<file path="src/rtl/txn_requester.sv">
// -----------------------------------------------------------------------------
// txn_requester
//
// Upstream request stage. On a `start` command it issues `count` single-beat
// requests to a downstream responder, one at a time. For each accepted beat it
// captures the response, keeps a running sum and counts completed beats. Each
// beat is guarded by a timeout. Completion or abort is reported with a
// one-cycle `done` pulse.
//
// Ports:
//   clock      - block clock, all state updates on the rising edge
//   reset      - synchronous, active-high reset
//   start      - command strobe, sampled only in IDLE
//   count      - number of beats to issue, sampled with `start`
//   tx_valid   - request to downstream (decoded from registered state only)
//   rx_ready   - downstream accept, may depend combinationally on tx_valid
//   rx_rdata   - downstream response data, valid when tx_valid && rx_ready
//   busy       - high in every state except IDLE
//   done       - one-cycle pulse at the end of every command
//   timeout    - sticky abort flag, cleared by the next accepted start
//   last_data  - rx_rdata of the most recent accepted beat
//   sum        - zero-extended running sum of accepted rx_rdata (wraps)
//   xfer_cnt   - beats accepted in the current command
// -----------------------------------------------------------------------------
module txn_requester #(
  parameter int DATA_W     = 4,
  parameter int CNT_W      = 4,
  parameter int SUM_W      = 8,
  parameter int TIMEOUT    = 8,
  parameter int GAP_CYCLES = 1
) (
  input  logic              clock,
  input  logic              reset,
  input  logic              start,
  input  logic [CNT_W-1:0]  count,
  output logic              tx_valid,
  input  logic              rx_ready,
  input  logic [DATA_W-1:0] rx_rdata,
  output logic              busy,
  output logic              done,
  output logic              timeout,
  output logic [DATA_W-1:0] last_data,
  output logic [SUM_W-1:0]  sum,
  output logic [CNT_W-1:0]  xfer_cnt
);

  // Counter widths; a degenerate parameter value still gets a 1-bit counter.
  localparam int WAIT_W = (TIMEOUT > 1) ? $clog2(TIMEOUT) : 1;
  localparam int GAP_W  = (GAP_CYCLES > 1) ? $clog2(GAP_CYCLES) : 1;

  localparam logic [WAIT_W-1:0] WAIT_LAST = WAIT_W'(TIMEOUT - 1);
  // Unused when GAP_CYCLES is 0 because the GAP state is then never entered.
  localparam logic [GAP_W-1:0]  GAP_LAST  = GAP_W'(GAP_CYCLES - 1);

  typedef enum logic [1:0] {
    S_IDLE,
    S_REQ,
    S_GAP,
    S_DONE
  } state_t;

  state_t              state_q,     state_d;
  logic [CNT_W-1:0]    count_q,     count_d;
  logic [WAIT_W-1:0]   wait_q,      wait_d;
  logic [GAP_W-1:0]    gap_q,       gap_d;
  logic                tx_valid_q,  tx_valid_d;
  logic                busy_q,      busy_d;
  logic                done_q,      done_d;
  logic                timeout_q,   timeout_d;
  logic [DATA_W-1:0]   last_data_q, last_data_d;
  logic [SUM_W-1:0]    sum_q,       sum_d;
  logic [CNT_W-1:0]    xfer_cnt_q,  xfer_cnt_d;

  logic handshake;

  // tx_valid_q is only ever high in REQ, so this is the beat-accept condition.
  assign handshake = tx_valid_q && rx_ready;

  always_comb begin
    // NOTE: every signal assigned here gets a default first so that no path
    // through the case statement leaves it unassigned and infers a latch.
    state_d     = state_q;
    count_d     = count_q;
    wait_d      = wait_q;
    gap_d       = gap_q;
    timeout_d   = timeout_q;
    last_data_d = last_data_q;
    sum_d       = sum_q;
    xfer_cnt_d  = xfer_cnt_q;

    unique case (state_q)
      S_IDLE: begin
        if (start) begin
          sum_d      = '0;
          xfer_cnt_d = '0;
          timeout_d  = 1'b0;
          wait_d     = '0;
          gap_d      = '0;
          if (count != '0) begin
            count_d = count;
            state_d = S_REQ;
          end else begin
            state_d = S_DONE;
          end
        end
      end

      S_REQ: begin
        if (handshake) begin
          last_data_d = rx_rdata;
          sum_d       = sum_q + SUM_W'(rx_rdata);
          xfer_cnt_d  = xfer_cnt_q + CNT_W'(1);
          wait_d      = '0;
          if (xfer_cnt_d == count_q) begin
            state_d = S_DONE;
          end else if (GAP_CYCLES > 0) begin
            gap_d   = '0;
            state_d = S_GAP;
          end else begin
            state_d = S_REQ;
          end
        end else if (wait_q == WAIT_LAST) begin
          // Request withdrawn only here: the beat waited TIMEOUT cycles.
          timeout_d = 1'b1;
          state_d   = S_DONE;
        end else begin
          wait_d = wait_q + WAIT_W'(1);
        end
      end

      S_GAP: begin
        if (gap_q == GAP_LAST) begin
          gap_d   = '0;
          state_d = S_REQ;
        end else begin
          gap_d = gap_q + GAP_W'(1);
        end
      end

      S_DONE: begin
        state_d = S_IDLE;
      end

      default: begin
        state_d = S_IDLE;
      end
    endcase

    // Outputs are registered from the next state so they carry no
    // combinational path from any input.
    tx_valid_d = (state_d == S_REQ);
    busy_d     = (state_d != S_IDLE);
    done_d     = (state_d == S_DONE);
  end

  always_ff @(posedge clock) begin
    // NOTE: sequential state uses non-blocking assignments so every flop
    // samples the pre-edge values regardless of statement order.
    if (reset) begin
      state_q     <= S_IDLE;
      count_q     <= '0;
      wait_q      <= '0;
      gap_q       <= '0;
      tx_valid_q  <= 1'b0;
      busy_q      <= 1'b0;
      done_q      <= 1'b0;
      timeout_q   <= 1'b0;
      last_data_q <= '0;
      sum_q       <= '0;
      xfer_cnt_q  <= '0;
    end else begin
      state_q     <= state_d;
      count_q     <= count_d;
      wait_q      <= wait_d;
      gap_q       <= gap_d;
      tx_valid_q  <= tx_valid_d;
      busy_q      <= busy_d;
      done_q      <= done_d;
      timeout_q   <= timeout_d;
      last_data_q <= last_data_d;
      sum_q       <= sum_d;
      xfer_cnt_q  <= xfer_cnt_d;
    end
  end

  assign tx_valid  = tx_valid_q;
  assign busy      = busy_q;
  assign done      = done_q;
  assign timeout   = timeout_q;
  assign last_data = last_data_q;
  assign sum       = sum_q;
  assign xfer_cnt  = xfer_cnt_q;

endmodule

</file>
<file path="config.mk">
export PLATFORM = asap7
export DESIGN_NAME = txn_requester
export DESIGN_NICKNAME = d
export VERILOG_FILES = /design/src/rtl/txn_requester.sv
export SDC_FILE = /design/constraint.sdc
export NUM_CORES = 1
export LEC_CHECK = 0
export BUFFER_PORTS_ARGS = -buffer_cell BUFx4_ASAP7_75t_R
export CORE_MARGIN = 1
export CORE_UTILIZATION = 45
export CORNER = WC
export CTS_BUF_LIST = BUFx8_ASAP7_75t_R BUFx16f_ASAP7_75t_R
export DETAILED_ROUTE_END_ITERATION = 8
export GPL_ROUTABILITY_DRIVEN = 0
export PLACE_DENSITY_LB_ADDON = 0.08
export SYNTH_ARGS = -nofsm -noshare
export SYNTH_HDL_FRONTEND = slang
export SYNTH_SLANG_ARGS = --single-unit
</file>
<file path="constraint.sdc">
# times in ps, capacitances in fF
create_clock -name clock -period 540 [get_ports clock]
set_input_delay 108 -clock clock [delete_from_list [all_inputs] [get_ports clock]]
set_output_delay 108 -clock clock [all_outputs]
set_load 1 [all_outputs]
</file>
# After elaboration in Yosys (flattened, before gate mapping)
# Cells that the tools add are included.
# totals
ff_bits,30
inputBits,12
output_inout_bits,20
elab_cells,65
# op_classes
n_addsub,4
eq_ne,13
mux,25
n_reduce_logical,12
# op_table
cell,n
$mux W8,2
$pmux W8 S2,1
$mux W2,5
$ne A2 B2 Y1 const B,5
$mux W3,3
$reduce_and A3 Y1,3
$add A8 B4 Y8,1
$mux W4,2
$pmux W2 S4,1
$pmux W4 S2,1
$reduce_and A4 Y1,2
$mux W1,7
$eq A2 B2 Y1 const B,3
$pmux W3 S2,1
$add A4 B1 Y4 const B,1
$eq A2 B1 Y1 const B,2
$eq A4 B4 Y1,1
$reduce_bool A2 Y1,2
$reduce_bool A4 Y1,1
$add A3 B1 Y3 const B,1
$eq A3 B3 Y1 const B,1
$ne A3 B3 Y1 const B,1
$pmux W1 S3,1
$reduce_bool A3 Y1,1
other kinds (5),5

# Depth between registers and ports, before layout
# Gate-level depths: netlist of the first run.
# depth
ltp_word,6
ltp_mapped,9

# Worst setup path after synthesis of the first run
# No wires, ideal clock.
# synth_path
path_kind,reg2reg
start,"register sum_q[0], in the netlist sum[0]"
end,"register sum_q[3], in the netlist sum[3]"
setup_time_ps,8.2
arrival_time_ps,401.0
required_ps,531.8
path_slack_ps,130.7
stages_incl_launch_ff,10
period_less_slack_ps,409.3
path_cell_list,DFFHQNx1 INVx1 NAND2x1 FAx1 INVx1 FAx1 XNOR2x2 AO21x1 OA211x2 BUFx3
# synth_via
elab_chain_cells,3
# synth_lines
item,line,text
start: declaration,71,"logic [SUM_W-1:0] sum_q, sum_d;"
start signal: assignment,181,sum_q <= sum_d;
$add A8 B4 Y8,111,sum_d = sum_q + SUM_W'(rx_rdata);
$mux W8,109,if (handshake) begin
$pmux W8 S2,91,unique case (state_q)
# No other way between the ends. The select of a mux whose other input is x is not followed.
# A chain may end at the register's enable or synchronous reset.

# Final worst setup path of the first run
# layout_path
start,"register sum_q[0], in the netlist sum[0]"
end,"register sum_q[7], in the netlist sum[7]"
# The elaborated chain is that of the path after synthesis.

==> results.json, run 1 <==
{
  "synth_common_cells": "INVx1, DFFHQNx1, AO21x1, AND2x2, NAND2x1",
  "hold_start": "reset",
  "wl_per_cell_um": 1.475,
  "outcome": "complete, no violations",
  "ys_seq_area_frac": 0.3798,
  "cts.sinks": 29,
  "place_ws_ps": 100.0,
  "grt_max_degree": 16,
  "vias_per_cell": 5.943,
  "syn_nets": 195,
  "yosysWarnings": 1,
  "yosysTopAreaCellShare": 0.3798,
  "tightest_slew_ps": 111.2,
  "start_kind": "flip-flop",
  "final_nets": 224,
  "synthArstFlopShare": 0,
  "synth_top_area_cell": "DFFHQNx1",
  "hold_buffers": 0,
  "synth_cell_type_count": 34,
  "worstRegToRegCells": 8,
  "cts-root-buf": "BUFx8",
  "io_buffers": 31,
  "reg2reg_slack_ps": 129,
  "cp.arrival_ps": 472,
  "cp.required_ps": 601,
  "hpwl_um": 305.9,
  "die_x_um": 9.033,
  "setup_ws_ps": 129.3,
  "synthTopCellsByArea": "DFFHQNx1, INVx1, AO21x1",
  "reg2reg_from": "sum[0]$_SDFFE_PP0P_",
  "final_layout_size_suffix_gt1_frac": 0.3839,
  "gr-total-overflow": 0,
  "max_freq_ghz": 2.435,
  "num_vias": 1551,
  "die_y_um": 9.033,
  "peakVddDrop_v": 0.001419,
  "drc": 0,
  "grt_first_pass_wirelength_um": 656,
  "synth_ff_type": "DFFHQNx1",
  "num-fill-cells": 263,
  "drt_first_pass_iters": 3,
  "slew_viol_final": 0,
  "grt_usage": 0.06457,
  "syn_avg_cell_area_um2": 0.1230,
  "die-area_um2": 81.60,
  "leakage_nw": 376.4,
  "cts_setup_buffers": 0,
  "htree_levels": 2,
  "holdPathEnd": "xfer_cnt[3]$_SDFFE_PP0P_",
  "first_global_vias": 1547,
  "setup_viol": 0,
  "yosys.cell_count.top_type": "INVx1",
  "finalHoldViolCount": 0,
  "slew_headroom": 0.6526,
  "cts_buffers": 5,
  "tns_ps": 0,
  "start_util": 0.4735,
  "worstHoldPathType": "primary input to flip-flop",
  "clock_latency_ps": 65,
  "cts_tree": "built",
  "syn_area_um2": 22.26,
  "antenna_cells": 0,
  "synthCells": 181,
  "max_cap_violations": 0,
  "criticalPathCategory": "flip-flop to flip-flop",
  "r2r-end": "sum[7]$_SDFFE_PP0P_",
  "clk_pin_slew_ps": 20,
  "pin_count": 32,
  "cts_buffer_depth": 2,
  "cts_resized": 0,
  "ys_ff_latch": 29,
  "critPathCaptureType": "flip-flop",
  "antenna_left": 0,
  "grt_setup_unrepaired": "no",
  "crit_fanout": 4,
  "hold_path_depth": 2,
  "routed_wl_um": 385,
  "period_share": 0.7605,
  "period_needed_ps": 410.7,
  "finalPower_w": 0.0001334,
  "core_um2": 47.02,
  "areaGrowthSynthToFinish_pct": 22.98,
  "pwr_density_cell_nw_per_um2": 4872,
  "drt_iter0_markers": 15,
  "fp-row-count": 25,
  "clock_skew_ps": 2.561
}
logic make-up (layout without fill, tap and decap cells):
family | count (synthesis) | after routing | share of synthesized area
simple gates | 57 | 57 | 0.2325
buf+inv | 46 | 76 | 0.1107
fa+ha+maj | 3 | 3 | 0.02423
flops | 29 | 29 | 0.3798
compound gates | 41 | 41 | 0.2168
xor+xnor | 5 | 5 | 0.03602
layer usage:
layer  wire length [µm]  GRT usage  vias to the layer above  part of all wire
M5                   14    0.02017                        0             0.036
M1                    -          -                      641                 -
M2                  162     0.1435                      813              0.42
M3                  174     0.1184                       77              0.45
M7                    0          0                        -                 0
M6                    0          0                        0                 0
M4                   34    0.03438                       20             0.088
where the power goes:
part	switching, W	internal, W	total [W]	leakage [nW]
clock	0.0000174	0.0000346	0.0000520	23.8
sequential	0.00000269	0.0000550	0.0000577	75.5
combinational	0.0000109	0.0000125	0.0000237	277
total	0.0000310	0.000102	0.000133	376
final cells by class:
type,count,area [µm²],share of cell area
sequential,29,8.456,0.3088
clock inverter,1,0.05832,0.002130
multi-input combinational,106,11.34,0.4143
clock buffer,7,1.225,0.04473
timing repair buffer,32,3.237,0.1182
inverter,36,1.604,0.05857
tap,50,1.458,0.05325
stage by stage:
step / area [µm²] / utilization / instances / hold slack (ps)
3_5_place_dp: 26.10 / 0.5550 / 253 / 104.3
5_1_grt: 27.38 / 0.5823 / 261 / 74.04
6_report: 27.38 / 0.5823 / 261 / 73.91
2_1_floorplan: 22.26 / - / 181 / 99.78
4_1_cts: 27.38 / 0.5823 / 261 / 73.69
3_3_place_gp: 26.10 / 0.5550 / 253 / 103.5
registers in the layout, indices dropped and copies added, names as in the netlist:
register,cells
sum,8
count_q,4
last_data,4
xfer_cnt,4
wait_q,3
state_q,2
busy,1
done,1
timeout,1
tx_valid,1
cell usage in the layout (no fill, tap or decap), types with 8 or more instances in the layout:
cell and instances:
BUFx4 31, AND2x2 13, AO21x1 14, INVx1 34, NOR2x1 9, DFFHQNx1 29
OR3x1 8, NAND2x1 12
critical path, stage by stage, from the launching register on:
cell and delay, ps:
DFFHQNx1 81, INVx1 33, NAND2x1 23, FAx1 33, INVx1 36, MAJx2 53, AO221x1 58, OR4x1 61
AND3x2 28
how the worst max path moves through the flow:
stage	depth (start not counted)	from	end	slack, ps
final	8	sum[0]$_SDFFE_PP0P_	sum[7]$_SDFFE_PP0P_	129
after CTS	8	sum[0]$_SDFFE_PP0P_	sum[7]$_SDFFE_PP0P_	128
after global routing	8	sum[0]$_SDFFE_PP0P_	sum[7]$_SDFFE_PP0P_	114
after detailed placement	8	rx_rdata[1]	sum[7]$_SDFFE_PP0P_	100
after global placement	8	rx_rdata[1]	sum[7]$_SDFFE_PP0P_	106
after floorplan	9	sum[0]$_SDFFE_PP0P_	sum[3]$_SDFFE_PP0P_	131
Note: power is estimated with default switching activity, not from simulation.
==> run 2: changes to the inputs <==
==> constraint.sdc (replaced) <==
# times in ps, capacitances in fF
create_clock -name clock -period 390 [get_ports clock]
set_input_delay 78 -clock clock [delete_from_list [all_inputs] [get_ports clock]]
set_output_delay 78 -clock clock [all_outputs]
set_load 1 [all_outputs]
==> results.json, run 2 (synthesis results as in run 1) <==
{
  "tightest_slew_ps": 100.2,
  "reg2reg_from": "sum[0]$_SDFFE_PP0P_",
  "cts.sinks": 29,
  "wl_per_cell_um": 1.446,
  "clock_skew_ps": 2.949,
  "die-area_um2": 81.60,
  "final_layout_size_suffix_gt1_frac": 0.4064,
  "max_cap_violations": 0,
  "reg2reg_slack_ps": -11,
  "drt_iter0_markers": 20,
  "criticalPathCategory": "flip-flop to flip-flop",
  "place_ws_ps": -15.06,
  "hold_path_depth": 2,
  "cts_buffer_depth": 2,
  "holdPathEnd": "xfer_cnt[3]$_SDFFE_PP0P_",
  "dr_wl_m3_um": 180,
  "hold_start": "reset",
  "wl_m4_um": 35,
  "drt_first_pass_iters": 3,
  "largest_register_ffs": 8,
  "cp.arrival_ps": 461,
  "core_um2": 47.02,
  "grt_setup_unrepaired": "yes",
  "post_dp_cell_area_um2": 26.77,
  "utilization": 0.5926,
  "period_needed_ps": 400.7,
  "vias_per_cell": 5.974,
  "clock_latency_ps": 65,
  "pin_count": 32,
  "die_y_um": 9.033,
  "peakVddDrop_v": 0.001417,
  "pwr_density_cell_nw_per_um2": 6411,
  "hpwl_um": 313.7,
  "antenna_cells": 0,
  "leakage_nw": 385.7,
  "final_cell_area_um2": 27.86,
  "slew_headroom": 0.6869,
  "max_freq_ghz": 2.496,
  "die_x_um": 9.033,
  "cts_resized": 0,
  "crit_fanout": 4,
  "dp_cells": 262,
  "first_global_vias": 1578,
  "cts_buffers": 5,
  "setup_viol": 1,
  "num_vias": 1607,
  "setup_ws_ps": -10.65,
  "htree_levels": 2,
  "outcome": "finished, violations left",
  "hold_buffers": 0,
  "max_stage_delay_ps": 87,
  "slew_viol_final": 0,
  "cts-root-buf": "BUFx8",
  "r2r-end": "sum[7]$_SDFFE_PP0P_",
  "final_nets": 233,
  "grt_usage": 0.06442,
  "grt_max_degree": 15,
  "fp-row-count": 25,
  "antenna_left": 0,
  "critPathCaptureType": "flip-flop",
  "cts_setup_buffers": 0,
  "stdcell_count": 269,
  "worstRegToRegCells": 8,
  "start_kind": "flip-flop",
  "period_share": 1.027,
  "finalHoldViolCount": 0,
  "crit_chain": "INVx2, NAND2x1, FAx1, INVx1, MAJx2, AO221x1, OR4x1, AND3x2",
  "routed_wl_um": 389,
  "drc": 0,
  "tns_ps": -10.65,
  "grt_first_pass_wirelength_um": 643,
  "violations": "negative setup slack",
  "num-fill-cells": 253,
  "cts_tree": "built",
  "m2_length_um": 156,
  "areaGrowthSynthToFinish_pct": 25.15,
  "mostFrequentLayoutCells": "INVx1, BUFx4, DFFHQNx1",
  "worstHoldPathType": "primary input to flip-flop",
  "start_util": 0.4735,
  "cp.required_ps": 451,
  "crit_slowest_cell": "DFFHQNx1",
  "gr-total-overflow": 0,
  "clk_pin_slew_ps": 20,
  "mostFrequentLayoutCell": "INVx1",
  "io_buffers": 31
}
-- run 2: changes by cell type in the layout (fill, tap and decap cells not counted) --
cell   previous run  this run
BUFx2             1        10
BUFx8             7         6
-- run 2: power by group --
part           total [W]  switching (W)  internal [W]
combinational  0.0000347      0.0000158     0.0000186
clock          0.0000643      0.0000232     0.0000410
sequential     0.0000797     0.00000347     0.0000762
total           0.000179      0.0000424      0.000136
-- run 2: area by class of cell --
type                    count  area [µm²]  area share
clock buffers               6       1.050     0.03768
multi-input cells         106       11.34      0.4071
inverters                  36       1.618     0.05808
clock inverters             1     0.04374    0.001570
repair buffers             41       3.893      0.1397
well taps                  50       1.458     0.05233
flip-flops and latches     29       8.456      0.3035
-- run 2: routing by layer --
metal | GRT usage | part of all wire
M6 | 0 | 0
M7 | 0 | 0
M3 | 0.1236 | 0.46
M5 | 0.02835 | 0.044
M2 | 0.1317 | 0.40
M4 | 0.03229 | 0.090
-- run 2: metrics by stage --
step / hold WS, ps / power, W
4_1_cts: 44.63 / 0.0001798
3_3_place_gp: 103.5 / 0.0001161
2_1_floorplan: 99.78 / 0.0001072
6_report: 46.45 / 0.0001786
5_1_grt: 45.69 / 0.0001840
3_5_place_dp: 103.6 / 0.0001165
-- run 2: critical path: cells and delay by family (launching register included) --
family | cells | cell delay (ps)
adders and majority gates | 2 | 85
buffers and inverters | 2 | 55
and+or+nand+nor | 3 | 110
AOI/OAI and AO/OA | 1 | 59
DFF | 1 | 87
-- run 2: worst max path at each step --
stage,startpoint,endpoint,slack (ps),cells after the start
floorplan,sum[0]$_SDFFE_PP0P_,sum[3]$_SDFFE_PP0P_,-13,9
global placement,rx_rdata[1],sum[7]$_SDFFE_PP0P_,-12,8
detailed placement,rx_rdata[1],sum[7]$_SDFFE_PP0P_,-15,8
CTS,sum[0]$_SDFFE_PP0P_,sum[7]$_SDFFE_PP0P_,-10,8
global route,sum[0]$_SDFFE_PP0P_,sum[7]$_SDFFE_PP0P_,-27,8
finish,sum[0]$_SDFFE_PP0P_,sum[7]$_SDFFE_PP0P_,-11,8
==> run 3: changes to the inputs <==
--- a/config.mk
+++ b/config.mk
@@ -7,7 +7,7 @@
 export LEC_CHECK = 0
 export BUFFER_PORTS_ARGS = -buffer_cell BUFx4_ASAP7_75t_R
 export CORE_MARGIN = 1
-export CORE_UTILIZATION = 45
+export CORE_UTILIZATION = 55
 export CORNER = WC
 export CTS_BUF_LIST = BUFx8_ASAP7_75t_R BUFx16f_ASAP7_75t_R
 export DETAILED_ROUTE_END_ITERATION = 8
==> constraint.sdc (replaced) <==
# times in ps, capacitances in fF
create_clock -name clock -period 390 [get_ports clock]
set_input_delay 0 -clock clock [delete_from_list [all_inputs] [get_ports clock]]
set_output_delay 0 -clock clock [all_outputs]
set_load 1 [all_outputs]
==> results.json, run 3 (synthesis results as in run 1) <==
{
  "num-fill-cells": 222,
  "m2_length_um": 144,
  "place_ws_ps": -4.748,
  "p_int_w": 0.0001296,
  "clock_power_share": 0.344,
  "num_vias": 1609,
  "crit_fanout": 4,
  "areaGrowthSynthToFinish_pct": 24.36,
  "mostFrequentLayoutCells": "INVx1, BUFx4, DFFHQNx1",
  "cts-root-buf": "BUFx8",
  "fp-row-count": 23,
  "violations": "negative setup slack",
  "hold_start": "start",
  "worstHoldPathType": "primary input to flip-flop",
  "period_share": 1.020,
  "drt_iter0_markers": 17,
  "utilization": 0.7057,
  "clock_latency_ps": 65,
  "cts.sinks": 29,
  "antenna_cells": 0,
  "grt_first_pass_wirelength_um": 669,
  "critPathCaptureType": "flip-flop",
  "first_global_vias": 1623,
  "cts_resized": 0,
  "period_needed_ps": 397.7,
  "p_switching_w": 0.00004380,
  "grt_usage": 0.07621,
  "io_buffers": 31,
  "switching_share": 0.2520,
  "largest_register_ffs": 8,
  "grt.busiest_layer": "M3",
  "setup_viol": 1,
  "final_layout_size_suffix_gt1_frac": 0.4091,
  "gr-total-overflow": 0,
  "grt_setup_unrepaired": "yes",
  "crit_path_start": "sum[0]$_SDFFE_PP0P_",
  "start_util": 0.5675,
  "grt_max_degree": 15,
  "clk_pin_slew_ps": 20,
  "reg2reg_slack_ps": -8,
  "die_y_um": 8.362,
  "start_kind": "flip-flop",
  "die-area_um2": 69.92,
  "setup_ws_ps": -7.686,
  "dr_wl_m3_um": 197,
  "max_cap_violations": 0,
  "vias_per_cell": 6.049,
  "pwr_density_cell_nw_per_um2": 6278,
  "use_m4": 0.03388,
  "routed_wl_um": 399,
  "p_comb_frac": 0.196,
  "cp.arrival_ps": 459,
  "clock_skew_ps": 2.889,
  "seq_area_um2": 8.456,
  "finalHoldViolCount": 0,
  "cts_tree": "built",
  "tightest_slew_ps": 98.87,
  "peakVddDrop_v": 0.002058,
  "antenna_left": 0,
  "leakage_nw": 385.0,
  "cts_buffer_depth": 2,
  "outcome": "finished, violations left",
  "multiInputGateArea_um2": 11.34,
  "wl_m4_um": 34,
  "wl_per_cell_um": 1.500,
  "max_freq_ghz": 2.515,
  "pin_count": 32,
  "criticalPathCategory": "flip-flop to flip-flop",
  "final_nets": 233,
  "grt_util_m3": 0.1580,
  "htree_levels": 2,
  "drt_first_pass_iters": 2,
  "die_x_um": 8.362,
  "m2_usage": 0.1487,
  "slew_headroom": 0.6910,
  "core_um2": 39.23,
  "hpwl_um": 307.1,
  "mostFrequentLayoutCell": "INVx1",
  "cp.required_ps": 451,
  "cts_buffers": 5,
  "power_frac_seq": 0.460,
  "reg2reg_from": "sum[0]$_SDFFE_PP0P_",
  "drc": 0,
  "slew_viol_final": 0
}
==> run 3: final timing paths <==
kind                            endpoint  cells past startpoint
setup / recovery     sum[7]$_SDFFE_PP0P_                      8
hold / removal    wait_q[1]$_SDFFE_PP0P_                      3
setup reg to reg     sum[7]$_SDFFE_PP0P_                      8
hold reg to reg      sum[4]$_SDFFE_PP0P_                      2
==> run 3: power by group through the flow <==
stage	Sequential (W)	Combinational [W]	Clock [W]
after global placement	0.0000820	0.0000331	0
final	0.0000799	0.0000341	0.0000598
after global routing	0.0000802	0.0000356	0.0000624
after CTS	0.0000799	0.0000341	0.0000602
after detailed placement	0.0000821	0.0000335	0
after floorplan	0.0000815	0.0000257	0
==> run 3: final cells by class <==
type | count | area share
repair buffers | 41 | 0.1406
flip-flops and latches | 29 | 0.3054
well taps | 46 | 0.04845
inverters | 36 | 0.05845
multi-input cells | 106 | 0.4097
clock buffers | 5 | 0.03160
clock inverters | 3 | 0.005793
==> run 3: repair_timing <==
action                                 CTS  global route
endpoints found under the hold margin    4             0
pin swaps                                0             1
setup buffers                            2             0
setup endpoints to repair                1             4
hold buffers                             2             0
==> run 3: worst max-delay path: stages, from the launching register on <==
cell      delay [ps]
DFFHQNx1          85
INVx2             20
NAND2x1           19
FAx1              31
INVx1             34
MAJx2             52
AO221x1           59
OR4x1             62
AND3x2            29
==> run 3: stage by stage <==
stage	setup TNS (ps)	area [µm²]	hold WS (ps)	power (W)	std cells
floorplan	-13.29	22.28	31.62	0.0001072	181
global placement	0	26.36	36.50	0.0001151	254
detailed placement	-4.748	26.36	36.85	0.0001157	254
CTS	-6.292	27.69	8.239	0.0001742	266
global route	-27.75	27.69	7.660	0.0001781	266
finish	-7.686	27.69	7.523	0.0001738	266
==> run 3: per-layer routing <==
layer,share of wire,up-vias
M7,0,-
M2,0.36,848
M1,-,660
M5,0.058,0
M6,0,0
M3,0.49,75
M4,0.085,26
